<file path="config.mk">
export PLATFORM = ihp-sg13g2
export DESIGN_NAME = imem_boot_ctrl_flat
export DESIGN_NICKNAME = d
export VERILOG_FILES = /design/src/rtl/imem_boot_ctrl_if.sv /design/src/rtl/imem_boot_ctrl.sv /design/src/flat_wrapper.sv
export SDC_FILE = /design/constraint.sdc
export NUM_CORES = 1
export LEC_CHECK = 0
export BUFFER_PORTS_ARGS = -buffer_cell sg13g2_buf_4
export CAP_MARGIN = 25
export CORE_MARGIN = 25
export CORE_UTILIZATION = 55
export DETAILED_ROUTE_END_ITERATION = 8
export PLACE_DENSITY = 0.84
export SYNTH_ARGS = -nofsm -noshare
export SYNTH_HDL_FRONTEND = slang
export SYNTH_SLANG_ARGS = --single-unit
</file>
<file path="constraint.sdc">
create_clock -name i_clk -period 3.75 [get_ports i_clk]
set_clock_uncertainty 0.15 [all_clocks]
set_input_delay 0.5625 -clock i_clk [delete_from_list [all_inputs] [get_ports i_clk]]
set_output_delay 0.5625 -clock i_clk [all_outputs]
set_load 0.01 [all_outputs]
</file>
<file path="src/rtl/imem_boot_ctrl_if.sv">
// Port bundle for imem_boot_ctrl: byte-stream input, reload/PC from the core,
// instruction-memory write/address port and core status back out.
interface imem_boot_ctrl_if #(
  parameter int unsigned N     = 32,
  parameter int unsigned DEPTH = 77
);
  localparam int unsigned INDEX_W = $clog2(DEPTH);

  logic               i_rx_valid;
  logic [7:0]         i_rx_data;
  logic               o_rx_ready;
  logic               i_reload;
  logic [N-1:0]       i_core_addr;
  logic [INDEX_W-1:0] o_mem_addr;
  logic               o_mem_we;
  logic [N-1:0]       o_mem_wdata;
  logic               o_core_hold;
  logic               o_done;
  logic               o_err;
  logic               o_fetch_fault;

  // Controller side
  modport slave (
    input  i_rx_valid, i_rx_data, i_reload, i_core_addr,
    output o_rx_ready, o_mem_addr, o_mem_we, o_mem_wdata,
           o_core_hold, o_done, o_err, o_fetch_fault
  );

  // Stream source / core / memory side
  modport master (
    output i_rx_valid, i_rx_data, i_reload, i_core_addr,
    input  o_rx_ready, o_mem_addr, o_mem_we, o_mem_wdata,
           o_core_hold, o_done, o_err, o_fetch_fault
  );
endinterface

</file>
<file path="src/rtl/imem_boot_ctrl.sv">
// Boot loader for the instruction memory: takes a 16-bit word-count header and
// little-endian words from a byte stream, then hands the address port to the PC.
module imem_boot_ctrl #(
  parameter int unsigned N     = 32,
  parameter int unsigned DEPTH = 77
) (
  input  logic            i_clk,
  input  logic            i_arst,
  imem_boot_ctrl_if.slave bus
);
  localparam int unsigned INDEX_W = $clog2(DEPTH);
  localparam logic [15:0] DEPTH_W = 16'(DEPTH);

  typedef enum logic [1:0] {HDR_LO, HDR_HI, DATA, RUN} state_t;

  typedef struct packed {
    logic [INDEX_W-1:0] idx;
    logic [N-1:0]       data;
  } wr_t;

  state_t      state_q, state_n;
  logic [15:0] count_q, count_n;
  logic [15:0] limit_q, limit_n;
  logic [15:0] word_q, word_n;
  logic [1:0]  pos_q, pos_n;
  logic [23:0] bytes_q, bytes_n;
  wr_t         wr_q, wr_n;
  logic        we_q, we_n;
  logic        err_q, err_n;
  logic        done_q, done_n;

  logic               accept;
  logic               hold_c;
  logic               hold_n;
  logic [15:0]        hdr_count;
  logic [INDEX_W-1:0] fetch_idx;
  logic               unused_addr_bits;

  assign accept    = bus.i_rx_valid && (state_q != RUN);
  assign hdr_count = {bus.i_rx_data, count_q[7:0]};
  assign hold_c    = (state_q != RUN) || we_q;
  assign fetch_idx = bus.i_core_addr[2 +: INDEX_W];
  assign unused_addr_bits = ^{bus.i_core_addr[N-1:2+INDEX_W], bus.i_core_addr[1:0]};

  // State and datapath registers
  always_ff @(posedge i_clk or posedge i_arst) begin
    if (i_arst) begin
      state_q <= HDR_LO;
      count_q <= '0;
      limit_q <= '0;
      word_q  <= '0;
      pos_q   <= '0;
      bytes_q <= '0;
      wr_q    <= '0;
      we_q    <= 1'b0;
      err_q   <= 1'b0;
      done_q  <= 1'b0;
    end else begin
      state_q <= state_n;
      count_q <= count_n;
      limit_q <= limit_n;
      word_q  <= word_n;
      pos_q   <= pos_n;
      bytes_q <= bytes_n;
      wr_q    <= wr_n;
      we_q    <= we_n;
      err_q   <= err_n;
      done_q  <= done_n;
    end
  end

  // Next-state: reload wins over any byte presented on the same edge
  always_comb begin
    state_n = state_q;
    count_n = count_q;
    limit_n = limit_q;
    word_n  = word_q;
    pos_n   = pos_q;
    bytes_n = bytes_q;
    wr_n    = wr_q;
    we_n    = 1'b0;
    err_n   = err_q;

    if (bus.i_reload) begin
      state_n = HDR_LO;
      count_n = '0;
      limit_n = '0;
      word_n  = '0;
      pos_n   = '0;
      bytes_n = '0;
      err_n   = 1'b0;
    end else if (accept) begin
      case (state_q)
        HDR_LO: begin
          count_n = {8'h00, bus.i_rx_data};
          state_n = HDR_HI;
        end
        HDR_HI: begin
          count_n = hdr_count;
          if (hdr_count == 16'd0) begin
            state_n = RUN;
          end else begin
            if (hdr_count > DEPTH_W) begin
              err_n   = 1'b1;
              limit_n = DEPTH_W;
            end else begin
              limit_n = hdr_count;
            end
            pos_n   = '0;
            word_n  = '0;
            state_n = DATA;
          end
        end
        DATA: begin
          pos_n = pos_q + 2'd1;
          if (pos_q == 2'd3) begin
            // Words beyond the memory are counted but dropped
            if (word_q < limit_q) begin
              we_n      = 1'b1;
              wr_n.idx  = INDEX_W'(word_q);
              wr_n.data = {bus.i_rx_data, bytes_q};
            end
            word_n = word_q + 16'd1;
            if ((word_q + 16'd1) == count_q) begin
              state_n = RUN;
            end
          end else begin
            case (pos_q)
              2'd0:    bytes_n[7:0]   = bus.i_rx_data;
              2'd1:    bytes_n[15:8]  = bus.i_rx_data;
              default: bytes_n[23:16] = bus.i_rx_data;
            endcase
          end
        end
        default: begin
        end
      endcase
    end

    hold_n = (state_n != RUN) || we_n;
    done_n = hold_c && !hold_n;
  end

  // A pending write owns the address port ahead of the PC
  assign bus.o_mem_addr    = we_q ? wr_q.idx
                                  : ((state_q == RUN) ? fetch_idx : INDEX_W'(word_q));
  assign bus.o_mem_we      = we_q;
  assign bus.o_mem_wdata   = wr_q.data;
  assign bus.o_core_hold   = hold_c;
  assign bus.o_rx_ready    = (state_q != RUN);
  assign bus.o_done        = done_q;
  assign bus.o_err         = err_q;
  assign bus.o_fetch_fault = !hold_c && (32'(fetch_idx) >= DEPTH);
endmodule

</file>
<file path="src/flat_wrapper.sv">
// flat-port wrapper written by rule: the top's interface ports become plain ports
module imem_boot_ctrl_flat 
#(
  parameter int unsigned N     = 32,
  parameter int unsigned DEPTH = 77
)
  (i_clk, i_arst, bus_i_rx_valid, bus_i_rx_data, bus_i_reload, bus_i_core_addr, bus_o_rx_ready, bus_o_mem_addr, bus_o_mem_we, bus_o_mem_wdata, bus_o_core_hold, bus_o_done, bus_o_err, bus_o_fetch_fault);
  imem_boot_ctrl_if #(.N(N), .DEPTH(DEPTH)) bus_i ();
  input  logic i_clk;
  input  logic i_arst;
  input wire logic [$bits(bus_i.i_rx_valid)-1:0] bus_i_rx_valid;
  input wire logic [$bits(bus_i.i_rx_data)-1:0] bus_i_rx_data;
  input wire logic [$bits(bus_i.i_reload)-1:0] bus_i_reload;
  input wire logic [$bits(bus_i.i_core_addr)-1:0] bus_i_core_addr;
  output wire logic [$bits(bus_i.o_rx_ready)-1:0] bus_o_rx_ready;
  output wire logic [$bits(bus_i.o_mem_addr)-1:0] bus_o_mem_addr;
  output wire logic [$bits(bus_i.o_mem_we)-1:0] bus_o_mem_we;
  output wire logic [$bits(bus_i.o_mem_wdata)-1:0] bus_o_mem_wdata;
  output wire logic [$bits(bus_i.o_core_hold)-1:0] bus_o_core_hold;
  output wire logic [$bits(bus_i.o_done)-1:0] bus_o_done;
  output wire logic [$bits(bus_i.o_err)-1:0] bus_o_err;
  output wire logic [$bits(bus_i.o_fetch_fault)-1:0] bus_o_fetch_fault;
  assign bus_i.i_rx_valid = bus_i_rx_valid;
  assign bus_i.i_rx_data = bus_i_rx_data;
  assign bus_i.i_reload = bus_i_reload;
  assign bus_i.i_core_addr = bus_i_core_addr;
  assign bus_o_rx_ready = bus_i.o_rx_ready;
  assign bus_o_mem_addr = bus_i.o_mem_addr;
  assign bus_o_mem_we = bus_i.o_mem_we;
  assign bus_o_mem_wdata = bus_i.o_mem_wdata;
  assign bus_o_core_hold = bus_i.o_core_hold;
  assign bus_o_done = bus_i.o_done;
  assign bus_o_err = bus_i.o_err;
  assign bus_o_fetch_fault = bus_i.o_fetch_fault;
  imem_boot_ctrl #(.N(N), .DEPTH(DEPTH)) u_core (.i_clk(i_clk), .i_arst(i_arst), .bus(bus_i));
endmodule
</file>
==> flow_metrics.tcl, run 1 <==
set metrics [dict create \
    status "complete, but fails checks" \
    violations "fanout limit" \
    cp_max_fo 7 \
    cp-start-kind "register" \
    synth_warnings 1 \
    start_util 0.572 \
    finish.utilization 0.630 \
    grt_max_degree 17 \
    cp_slowest_cell "nor4_1" \
    period_share 0.647 \
    syn2layout_area_growth_pct 9.98 \
    vias_per_cell 6.65 \
    drive_gt1_frac 0.128 \
    final_cell_mix "dfrbpq_1 (109), nand2_1 (78), buf_4 (64)" \
    worstReg2RegEnd "u_core.bus.o_done$_DFF_PP0_" \
    cts_setup_buffers 0 \
    power_density_mw_per_mm2 202 \
    dp_slack_ps 1380 \
    syn_avg_cell_area_um2 16.8 \
    wl_um 18800 \
    post-place-cells 650 \
    end_kind "register" \
    clk_latency_ps 340 \
    nets 713 \
    cts_hold_buffers 0 \
    cts_buffers 17 \
    wl_metal4_um 706 \
    hold_start "u_core.count_q[13]$_DFFE_PP0P_" \
    stdcell_count 670 \
    drv_fanout 1 \
    fill_cells 891 \
    wl_metal2_um 9900 \
    cts_tree "built" \
    vias 4458 \
    clkTransAtPathRegs_ps 40 \
    r2r_cells 8 \
    path_cells "buf_1 > nand4_1 > nor4_1 > mux2_1 > mux2_1 > nor4_2 > a21oi_1 > nor3_1" \
    finalCriticalPeriod_ps 2430 \
    rsz0062_at_grt "false" \
    cts.sinks 109 \
    critPathRequiredTime_ps 3800 \
    max-cap-violations 0 \
    final_common_cell "dfrbpq_1" \
    crit_path_frequent_cell "mux2_1" \
    final-setup-viol-count 0 \
    wl_per_cell_um 28.0 \
    relSlewSlack 0.795 \
    numPortBuffers 63 \
    tightest_slew_ps 515 \
    worstHoldEndpoint "u_core.count_q[13]$_DFFE_PP0P_" \
    syn_area_mm2 0.0104 \
    syn-num-nets 659 \
    routed-wl-metal3_um 8140 \
    ant_nets 0 \
    antenna_found_initial 0 \
    ys_seq_elements 109 \
    cts_resized 0 \
    r2r_slack_ps 1320 \
    ys_types 32 \
    syn_inst 615 \
    ys_seq_area_frac 0.515 \
    fp-row-count 35 \
    drt_first_pass_iters 4 \
    dieHeight_um 187 \
    drt_iter0_markers 241 \
    hold_viol 0 \
    p_leak_nw 487 \
    diodes 0 \
    clk_path_buf_depth 2 \
    grt_pass1_wl_um 30100 \
    max-vdd-ir-drop_uv 2310 \
    grt_overflow_total 0 \
    fp.coreArea_mm2 0.0181 \
    drc 0 \
    gp_congestion 0.500 \
    timing.rr.start "u_core.word_q[1]$_DFFE_PP0P_" \
    die_x_um 187 \
    h-tree-depth 4 \
    dp_hpwl_um 14400 \
    hold_path.class "reg2reg" \
    fmax_mhz 412 \
    slew_violations 0 \
    timing.final.ws_setup_ps 1320 \
    setup_tns_ps 0 \
    hold_depth 2 \
    ios 89 \
    cts-root-buf "buf_4" \
    grt_pass1_vias 4491 \
    max_stage_delay_ps 500 \
    die-area_mm2 0.0351 \
    n_tap_cell 0 \
    worst-setup-path-type "reg2reg" \
    arrival_ps 2480 \
    whs_ps 151 \
    grt.total_usage 0.0721 \
]
-- final cells by class --
type / count / area, µm² / share of cell area
Clock buffer: 17 / 392 / 0.0344
Timing Repair Buffer: 120 / 1330 / 0.117
Clock inverter: 3 / 16.3 / 0.00143
Multi-Input combinational cell: 403 / 4220 / 0.370
Sequential cell: 109 / 5340 / 0.469
Inverter: 18 / 98.0 / 0.00860
-- kinds of logic after synthesis --
logic type	Yosys count	synth area share
flops	109	0.515
buf+inv	103	0.0772
mux	59	0.103
xor+xnor	16	0.0224
simple gates	210	0.177
compound gates	118	0.105
-- power by group --
part / switching, mW / internal [mW]
clock network: 0.272 / 0.325
logic: 0.0674 / 0.0395
registers: 0.0105 / 1.59
-- critical path, delay by kind of cell (launching register included) --
kind            cells  cell delay, ps
simple gates        4            1210
compound gates      1             130
flops               1             240
mux                 2             380
buf+inv             1             180
-- per-layer routing --
layer   share of wire  vias up  track usage
Metal3           0.43      152        0.111
Metal1              -     2258            -
Metal2           0.53     2045        0.186
Metal4          0.038        3            0
Metal5        0.00091        -            0
-- cells in the mapped netlist, drive strengths merged --
cell type  number  share of area
nand3          25          0.022
inv            18         0.0095
nor3           11          0.011
buf            85          0.068
nand3b          2         0.0025
o21ai          53          0.046
dfrbpq        109           0.52
or3             1         0.0012
or4             1         0.0014
a21oi          62          0.055
a22oi           1         0.0010
and3            2         0.0025
and2            2         0.0018
a221oi          2         0.0028
mux2           59           0.10
nor2           32          0.022
nor2b           8         0.0070
nand2          78          0.055
xnor2          12          0.017
or2             3         0.0026
nor4           12          0.015
nand2b         21          0.019
and4            4         0.0056
nand4           8         0.0084
xor2            4         0.0056
-- sequential cells by signal, summed over array words and instances (netlist names), 2 cells and up --
name,count
u_core.count_q,16
u_core.limit_q,7
u_core.bus.o_mem_wdata,32
u_core.word_q,16
u_core.state_q,2
u_core.wr_q,7
u_core.bytes_q,24
u_core.pos_q,2
-- how the worst max path moves through the flow --
| stage | from | endpoint | slack [ps] | depth (start not counted) |
|---|---|---|---|---|
| after floorplan | i_arst | u_core.bus.o_done$_DFF_PP0_ | 960 | 1 |
| after global placement | bus_i_rx_valid | u_core.bus.o_mem_wdata[0]$_DFFE_PP0P_ | 1420 | 8 |
| after detailed placement | u_core.word_q[1]$_DFFE_PP0P_ | u_core.bus.o_done$_DFF_PP0_ | 1380 | 8 |
| after CTS | u_core.word_q[1]$_DFFE_PP0P_ | u_core.bus.o_done$_DFF_PP0_ | 1370 | 8 |
| after global routing | u_core.word_q[1]$_DFFE_PP0P_ | u_core.bus.o_done$_DFF_PP0_ | 1170 | 8 |
| final | u_core.word_q[1]$_DFFE_PP0P_ | u_core.bus.o_done$_DFF_PP0_ | 1320 | 8 |
-- per-stage QoR --
| step | total power, mW | cell area, µm² |
|---|---|---|
| 2_1_floorplan | 1.69 | 10400 |
| 3_3_place_gp | 1.72 | 11000 |
| 3_5_place_dp | 1.72 | 11000 |
| 4_1_cts | 2.31 | 11400 |
| 5_1_grt | 2.36 | 11400 |
| 6_report | 2.30 | 11400 |
Power figures use the tool's default switching activity.
==> run 2: changes to the inputs <==
--- a/config.mk
+++ b/config.mk
@@ -5,12 +5,13 @@
 export SDC_FILE = /design/constraint.sdc
 export NUM_CORES = 1
 export LEC_CHECK = 0
+export ABC_AREA = 1
 export BUFFER_PORTS_ARGS = -buffer_cell sg13g2_buf_4
 export CAP_MARGIN = 25
 export CORE_MARGIN = 25
 export CORE_UTILIZATION = 55
 export DETAILED_ROUTE_END_ITERATION = 8
-export PLACE_DENSITY = 0.84
+export PLACE_DENSITY = 0.85
 export SYNTH_ARGS = -nofsm -noshare
 export SYNTH_HDL_FRONTEND = slang
 export SYNTH_SLANG_ARGS = --single-unit
==> constraint.sdc (replaced) <==
create_clock -name i_clk -period 2.3 [get_ports i_clk]
set_clock_uncertainty 0.15 [all_clocks]
set_input_delay 0.345 -clock i_clk [delete_from_list [all_inputs] [get_ports i_clk]]
set_output_delay 0.345 -clock i_clk [all_outputs]
set_load 0.01 [all_outputs]
==> flow_metrics.tcl, run 2 <==
set metrics [dict create \
    ys_seq_elements 109 \
    routed-wl-metal3_um 7880 \
    cts-root-buf "buf_4" \
    vias 4568 \
    fp-row-count 34 \
    clkTransAtPathRegs_ps 40 \
    antenna_found_initial 0 \
    grt_pass1_wl_um 29400 \
    period_share 0.923 \
    p_sw_uw 616 \
    hold_viol 0 \
    yosys.area.top_type "dfrbpq_1" \
    whs_ps 68.2 \
    ios 89 \
    dieHeight_um 183 \
    vias_per_cell 6.10 \
    slew_violations 0 \
    internal_power_mw 3.25 \
    post-place-cells 722 \
    yosysMostFrequentCell "nand2_1" \
    grt_max_degree 17 \
    nets 792 \
    status "complete, but fails checks" \
    gp_congestion 0.548 \
    drive_gt1_frac 0.121 \
    dp_hpwl_um 14500 \
    cts_tree "built" \
    diodes 0 \
    clk_latency_ps 340 \
    grt_overflow_total 0 \
    drv_fanout 1 \
    r2r_slack_ps 180 \
    start_util 0.573 \
    final_common_cell "nand2_1" \
    drc 0 \
    syn-num-nets 707 \
    cts.sinks 109 \
    final-setup-viol-count 0 \
    grt_pass1_vias 4511 \
    synth_warnings 1 \
    tightest_slew_ps 356 \
    drt_first_pass_iters 5 \
    synth-main-ff-cell "dfrbpq_1" \
    cp_max_fo 6 \
    cp_slowest_cell "dfrbpq_1" \
    grt.total_usage 0.0759 \
    syn2layout_area_growth_pct 13.2 \
    max-cap-violations 0 \
    wl_metal4_um 606 \
    wl_um 18600 \
    die_x_um 183 \
    synth_top_area_frac 0.548 \
    final_cell_mix "nand2_1 (167), o21ai_1 (111), dfrbpq_1 (109)" \
    total_power_mw 3.87 \
    numPortBuffers 63 \
    syn_inst 663 \
    path_cells "nand3_1 > nor3_2 > nand4_1 > buf_2 > nor3_2 > nand3_1 > buf_4 > nor2_1 > nand2_1 > nand2_2 > xnor2_1 > nor2b_1 > nand3_1 > nand2_1 > nand2_2 > nor2b_2" \
    stdcell_count 749 \
    wl_metal2_um 10000 \
    p_leak_nw 440 \
    relSlewSlack 0.858 \
    wl_per_cell_um 24.8 \
    clk_path_buf_depth 2 \
    largest_reg_flops 32 \
    syn_avg_cell_area_um2 14.7 \
    h-tree-depth 4 \
    p_comb_frac 0.059 \
    hold_path.class "in2reg" \
    max_stage_delay_ps 250 \
    pwr-share-seq 0.690 \
    cts_resized 0 \
    cts_hold_buffers 0 \
    clockPowerShare 0.250 \
    ys_types 22 \
    worst-setup-path-type "reg2reg" \
    power_density_mw_per_mm2 351 \
    ant_nets 0 \
    crit_path_frequent_cell "nand3_1" \
    critPathRequiredTime_ps 2370 \
    drt_iter0_markers 289 \
    arrival_ps 2190 \
    n_tap_cell 0 \
    cts_buffers 17 \
    ys_seq_area_frac 0.548 \
    violations "fanout limit" \
    netSwitchingFraction 0.159 \
    ys_top_cells_by_count "nand2_1 (167), o21ai_1 (111), dfrbpq_1 (109)" \
    setup_tns_ps 0 \
    end_kind "register" \
    die-area_mm2 0.0335 \
    fmax_mhz 471 \
    max-vdd-ir-drop_uv 3560 \
    cp-start-kind "register" \
    syn_area_mm2 0.00975 \
    finalCriticalPeriod_ps 2120 \
    fp.coreArea_mm2 0.0170 \
    ys_top_cells_by_area "dfrbpq_1 (55%), nand2_1 (12%), o21ai_1 (10%)" \
]
==> run 2: cell types whose count changed in the layout (fill, tap and decap cells not counted), sizes merged, moves of 4 or more <==
cell	change
inv	+77
o21ai	+58
nand2	+93
a21oi	-48
nor4	-9
and4	-4
mux2	-59
nand3	+7
a22oi	+9
nand2b	-21
xor2	-4
==> run 2: worst paths after layout <==
check                                             startpoint                                     end  cells past startpoint
worst max register to register  u_core.word_q[2]$_DFFE_PP0P_             u_core.bus.o_done$_DFF_PP0_                     16
max in group asynchronous                             i_arst           u_core.limit_q[2]$_DFFE_PP0P_                      4
worst min register to register   u_core.wr_q[33]$_DFFE_PP0P_             u_core.wr_q[33]$_DFFE_PP0P_                      2
min in group asynchronous                             i_arst  u_core.bus.o_mem_wdata[17]$_DFFE_PP0P_                      2
worst min-delay path                        bus_i_rx_data[5]  u_core.bus.o_mem_wdata[29]$_DFFE_PP0P_                      3
worst max-delay path            u_core.word_q[2]$_DFFE_PP0P_             u_core.bus.o_done$_DFF_PP0_                     16
==> run 2: power groups by stage <==
stage	Combinational, mW	Sequential [mW]	Clock [mW]
finish	0.230	2.67	0.968
global route	0.257	2.67	1.05
CTS	0.229	2.67	0.983
detailed placement	0.227	2.70	0
global placement	0.218	2.70	0
floorplan	0.146	2.69	0
==> run 2: cells by family after synthesis <==
group | share of synthesized area
and+or+nand+nor | 0.210
buffers and inverters | 0.101
AOI/OAI and AO/OA | 0.127
DFF | 0.548
xor gates and xnor gates | 0.0134
==> run 2: layout make-up <==
type	instances	area [µm²]
clock buffers	17	392
inverters	95	519
fillers	831	5990
flip-flops and latches	109	5340
multi-input cells	404	3420
repair buffers	121	1340
clock inverters	3	16.3
==> run 2: per-layer routing <==
| metal | up-vias | part of all wire | GRT usage |
|---|---|---|---|
| Metal1 | 2352 | - | - |
| Metal2 | 2089 | 0.54 | 0.198 |
| Metal3 | 121 | 0.42 | 0.115 |
| Metal4 | 6 | 0.033 | 0 |
| Metal5 | - | 0.0019 | 0 |
==> run 2: repair_timing <==
item | in CTS | in global routing
hold endpoints to repair | 0 | 0
setup endpoints to repair | 0 | 2
setup buffers | 0 | 7
==> run 2: through the flow <==
stage	area (µm²)	util	worst slack (ps)
6_report	11000	0.648	177
5_1_grt	11000	0.648	-15.7
4_1_cts	11000	0.645	87.0
3_5_place_dp	10600	0.621	96.1
3_3_place_gp	10600	0.621	184
2_1_floorplan	9750	-	467
==> run 2: worst max-delay path: cells and delay by family, from the launching register on <==
family	cells	cell delay (ps)
xor+xnor	1	90
buf+inv	2	230
flops	1	250
simple gates	13	1280
==> run 3: changes to the inputs <==
==> constraint.sdc (replaced) <==
create_clock -name i_clk -period 2.3 [get_ports i_clk]
set_clock_uncertainty 0.15 [all_clocks]
set_input_delay 0.115 -clock i_clk [delete_from_list [all_inputs] [get_ports i_clk]]
set_output_delay 0.115 -clock i_clk [all_outputs]
set_load 0.01 [all_outputs]
==> flow_metrics.tcl, run 3 (same netlist as run 2, synthesis figures left out) <==
set metrics [dict create \
    status "complete, but fails checks" \
    violations "fanout limit" \
    grt_pass1_vias 4482 \
    diodes 0 \
    relSlewSlack 0.855 \
    grt_overflow_total 0 \
    final-setup-viol-count 0 \
    drt_iter0_markers 245 \
    p_leak_nw 439 \
    finish.utilization 0.657 \
    n_tap_cell 0 \
    cts-root-buf "buf_4" \
    grt.total_usage 0.0746 \
    finalCriticalPeriod_ps 2190 \
    final_cell_mix "nand2_1 (167), o21ai_1 (111), dfrbpq_1 (109)" \
    end_kind "register" \
    cp_max_fo 6 \
    die_x_um 183 \
    die-area_mm2 0.0335 \
    drv_fanout 1 \
    drive_gt1_frac 0.125 \
    max-vdd-ir-drop_uv 4100 \
    arrival_ps 2260 \
    drc 0 \
    fmax_mhz 457 \
    setup_tns_ps 0 \
    final_common_cell "nand2_1" \
    hold_viol 0 \
    vias 4566 \
    fp.coreArea_mm2 0.0170 \
    clkTransAtPathRegs_ps 40 \
    syn2layout_area_growth_pct 14.7 \
    drt_first_pass_iters 4 \
    tightest_slew_ps 363 \
    fill_cells 808 \
    grt_pass1_wl_um 29000 \
    antenna_found_initial 0 \
    grt_max_degree 17 \
    wl_um 18500 \
    nets 796 \
    hold_path.class "in2async" \
    cts_tree "built" \
    h-tree-depth 4 \
    gp_congestion 0.552 \
    max-cap-violations 0 \
    vias_per_cell 6.06 \
    dp_hpwl_um 14400 \
    start_util 0.573 \
    numPortBuffers 63 \
    clk_latency_ps 340 \
    worst-setup-path-type "reg2reg" \
    regArea_mm2 0.00534 \
    largest_reg_flops 32 \
    cp-start-kind "register" \
    total_power_mw 3.88 \
    fp-row-count 34 \
    period_share 0.951 \
    ios 89 \
    clk_path_buf_depth 2 \
    wl_per_cell_um 24.5 \
    cts.sinks 109 \
    slew_violations 0 \
    rsz0062_at_grt "false" \
    cts_buffers 17 \
    multiInputGateArea_mm2 0.00343 \
    dieHeight_um 183 \
    critPathRequiredTime_ps 2370 \
    power_density_mw_per_mm2 347 \
    ant_nets 0 \
]
==> run 3: cell types whose count changed in the layout (fill, tap and decap cells not counted) <==
cell,previous run,this run
buf_1,56,47
nor4_1,3,2
buf_2,1,2
buf_4,65,66
dlygate4sd3_1,0,11
nor4_2,0,1
==> run 3: repair_timing <==
item                       CTS  global route
setup endpoints to repair    0             4
resized for setup            0             1
setup buffers                0             2
hold endpoints to repair    39             0
hold buffers                11             0
==> run 3: power breakdown <==
group	switching [mW]	internal, mW	total (mW)
clock network	0.435	0.529	0.965
registers	0.0257	2.65	2.67
logic	0.154	0.0861	0.240
==> run 3: cell type report <==
cell class | count | area share
multi-input combinational | 404 | 0.307
inverter | 95 | 0.0464
clock inverter | 3 | 0.00146
clock buffer | 17 | 0.0350
timing repair buffer | 125 | 0.133
sequential | 109 | 0.477
==> run 3: critical path, cell delays in order (launching register included) <==
cell and delay [ps]:
dfrbpq_1 250, nand3_1 170, nor3_2 150, nand4_1 170, buf_4 120, nor3_2 120
nand3_1 120, buf_4 100, nor2_1 60, nand2_1 100, nand2_2 60, xnor2_1 90
nor2b_1 120, nand3_1 100, nand2_1 70, nand2_2 70, nor2b_2 50
==> run 3: worst paths after layout <==
| kind | from | slack (ps) | cells past startpoint | endpoint |
|---|---|---|---|---|
| max | u_core.word_q[2]$_DFFE_PP0P_ | 110 | 16 | u_core.bus.o_done$_DFF_PP0_ |
| min | i_arst | 50 | 3 | u_core.bus.o_mem_wdata[19]$_DFFE_PP0P_ |
| max reg2reg | u_core.word_q[2]$_DFFE_PP0P_ | 110 | 16 | u_core.bus.o_done$_DFF_PP0_ |
| min reg2reg | u_core.wr_q[36]$_DFFE_PP0P_ | 140 | 2 | u_core.wr_q[36]$_DFFE_PP0P_ |
| max in group asynchronous | i_arst | 1400 | 5 | u_core.bus.o_mem_we$_DFF_PP0_ |
| min in group i_clk | u_core.wr_q[36]$_DFFE_PP0P_ | 140 | 2 | u_core.wr_q[36]$_DFFE_PP0P_ |
==> run 3: metrics by stage <==
stage | hold slack, ps | std cells | worst slack (ps) | cell area (µm²)
floorplan | 87.3 | 663 | 467 | 9750
global placement | 131 | 720 | 292 | 10600
detailed placement | 131 | 720 | 165 | 10600
CTS | 34.9 | 751 | 114 | 11100
global route | 40.3 | 753 | 1.10 | 11200
finish | 47.5 | 753 | 114 | 11200
==> run 3: per-layer routing <==
| metal | track usage | wire length (µm) |
|---|---|---|
| Metal2 | 0.191 | 9820 |
| Metal3 | 0.115 | 7850 |
| Metal4 | 0.000933 | 795 |
| Metal5 | 0 | 0 |
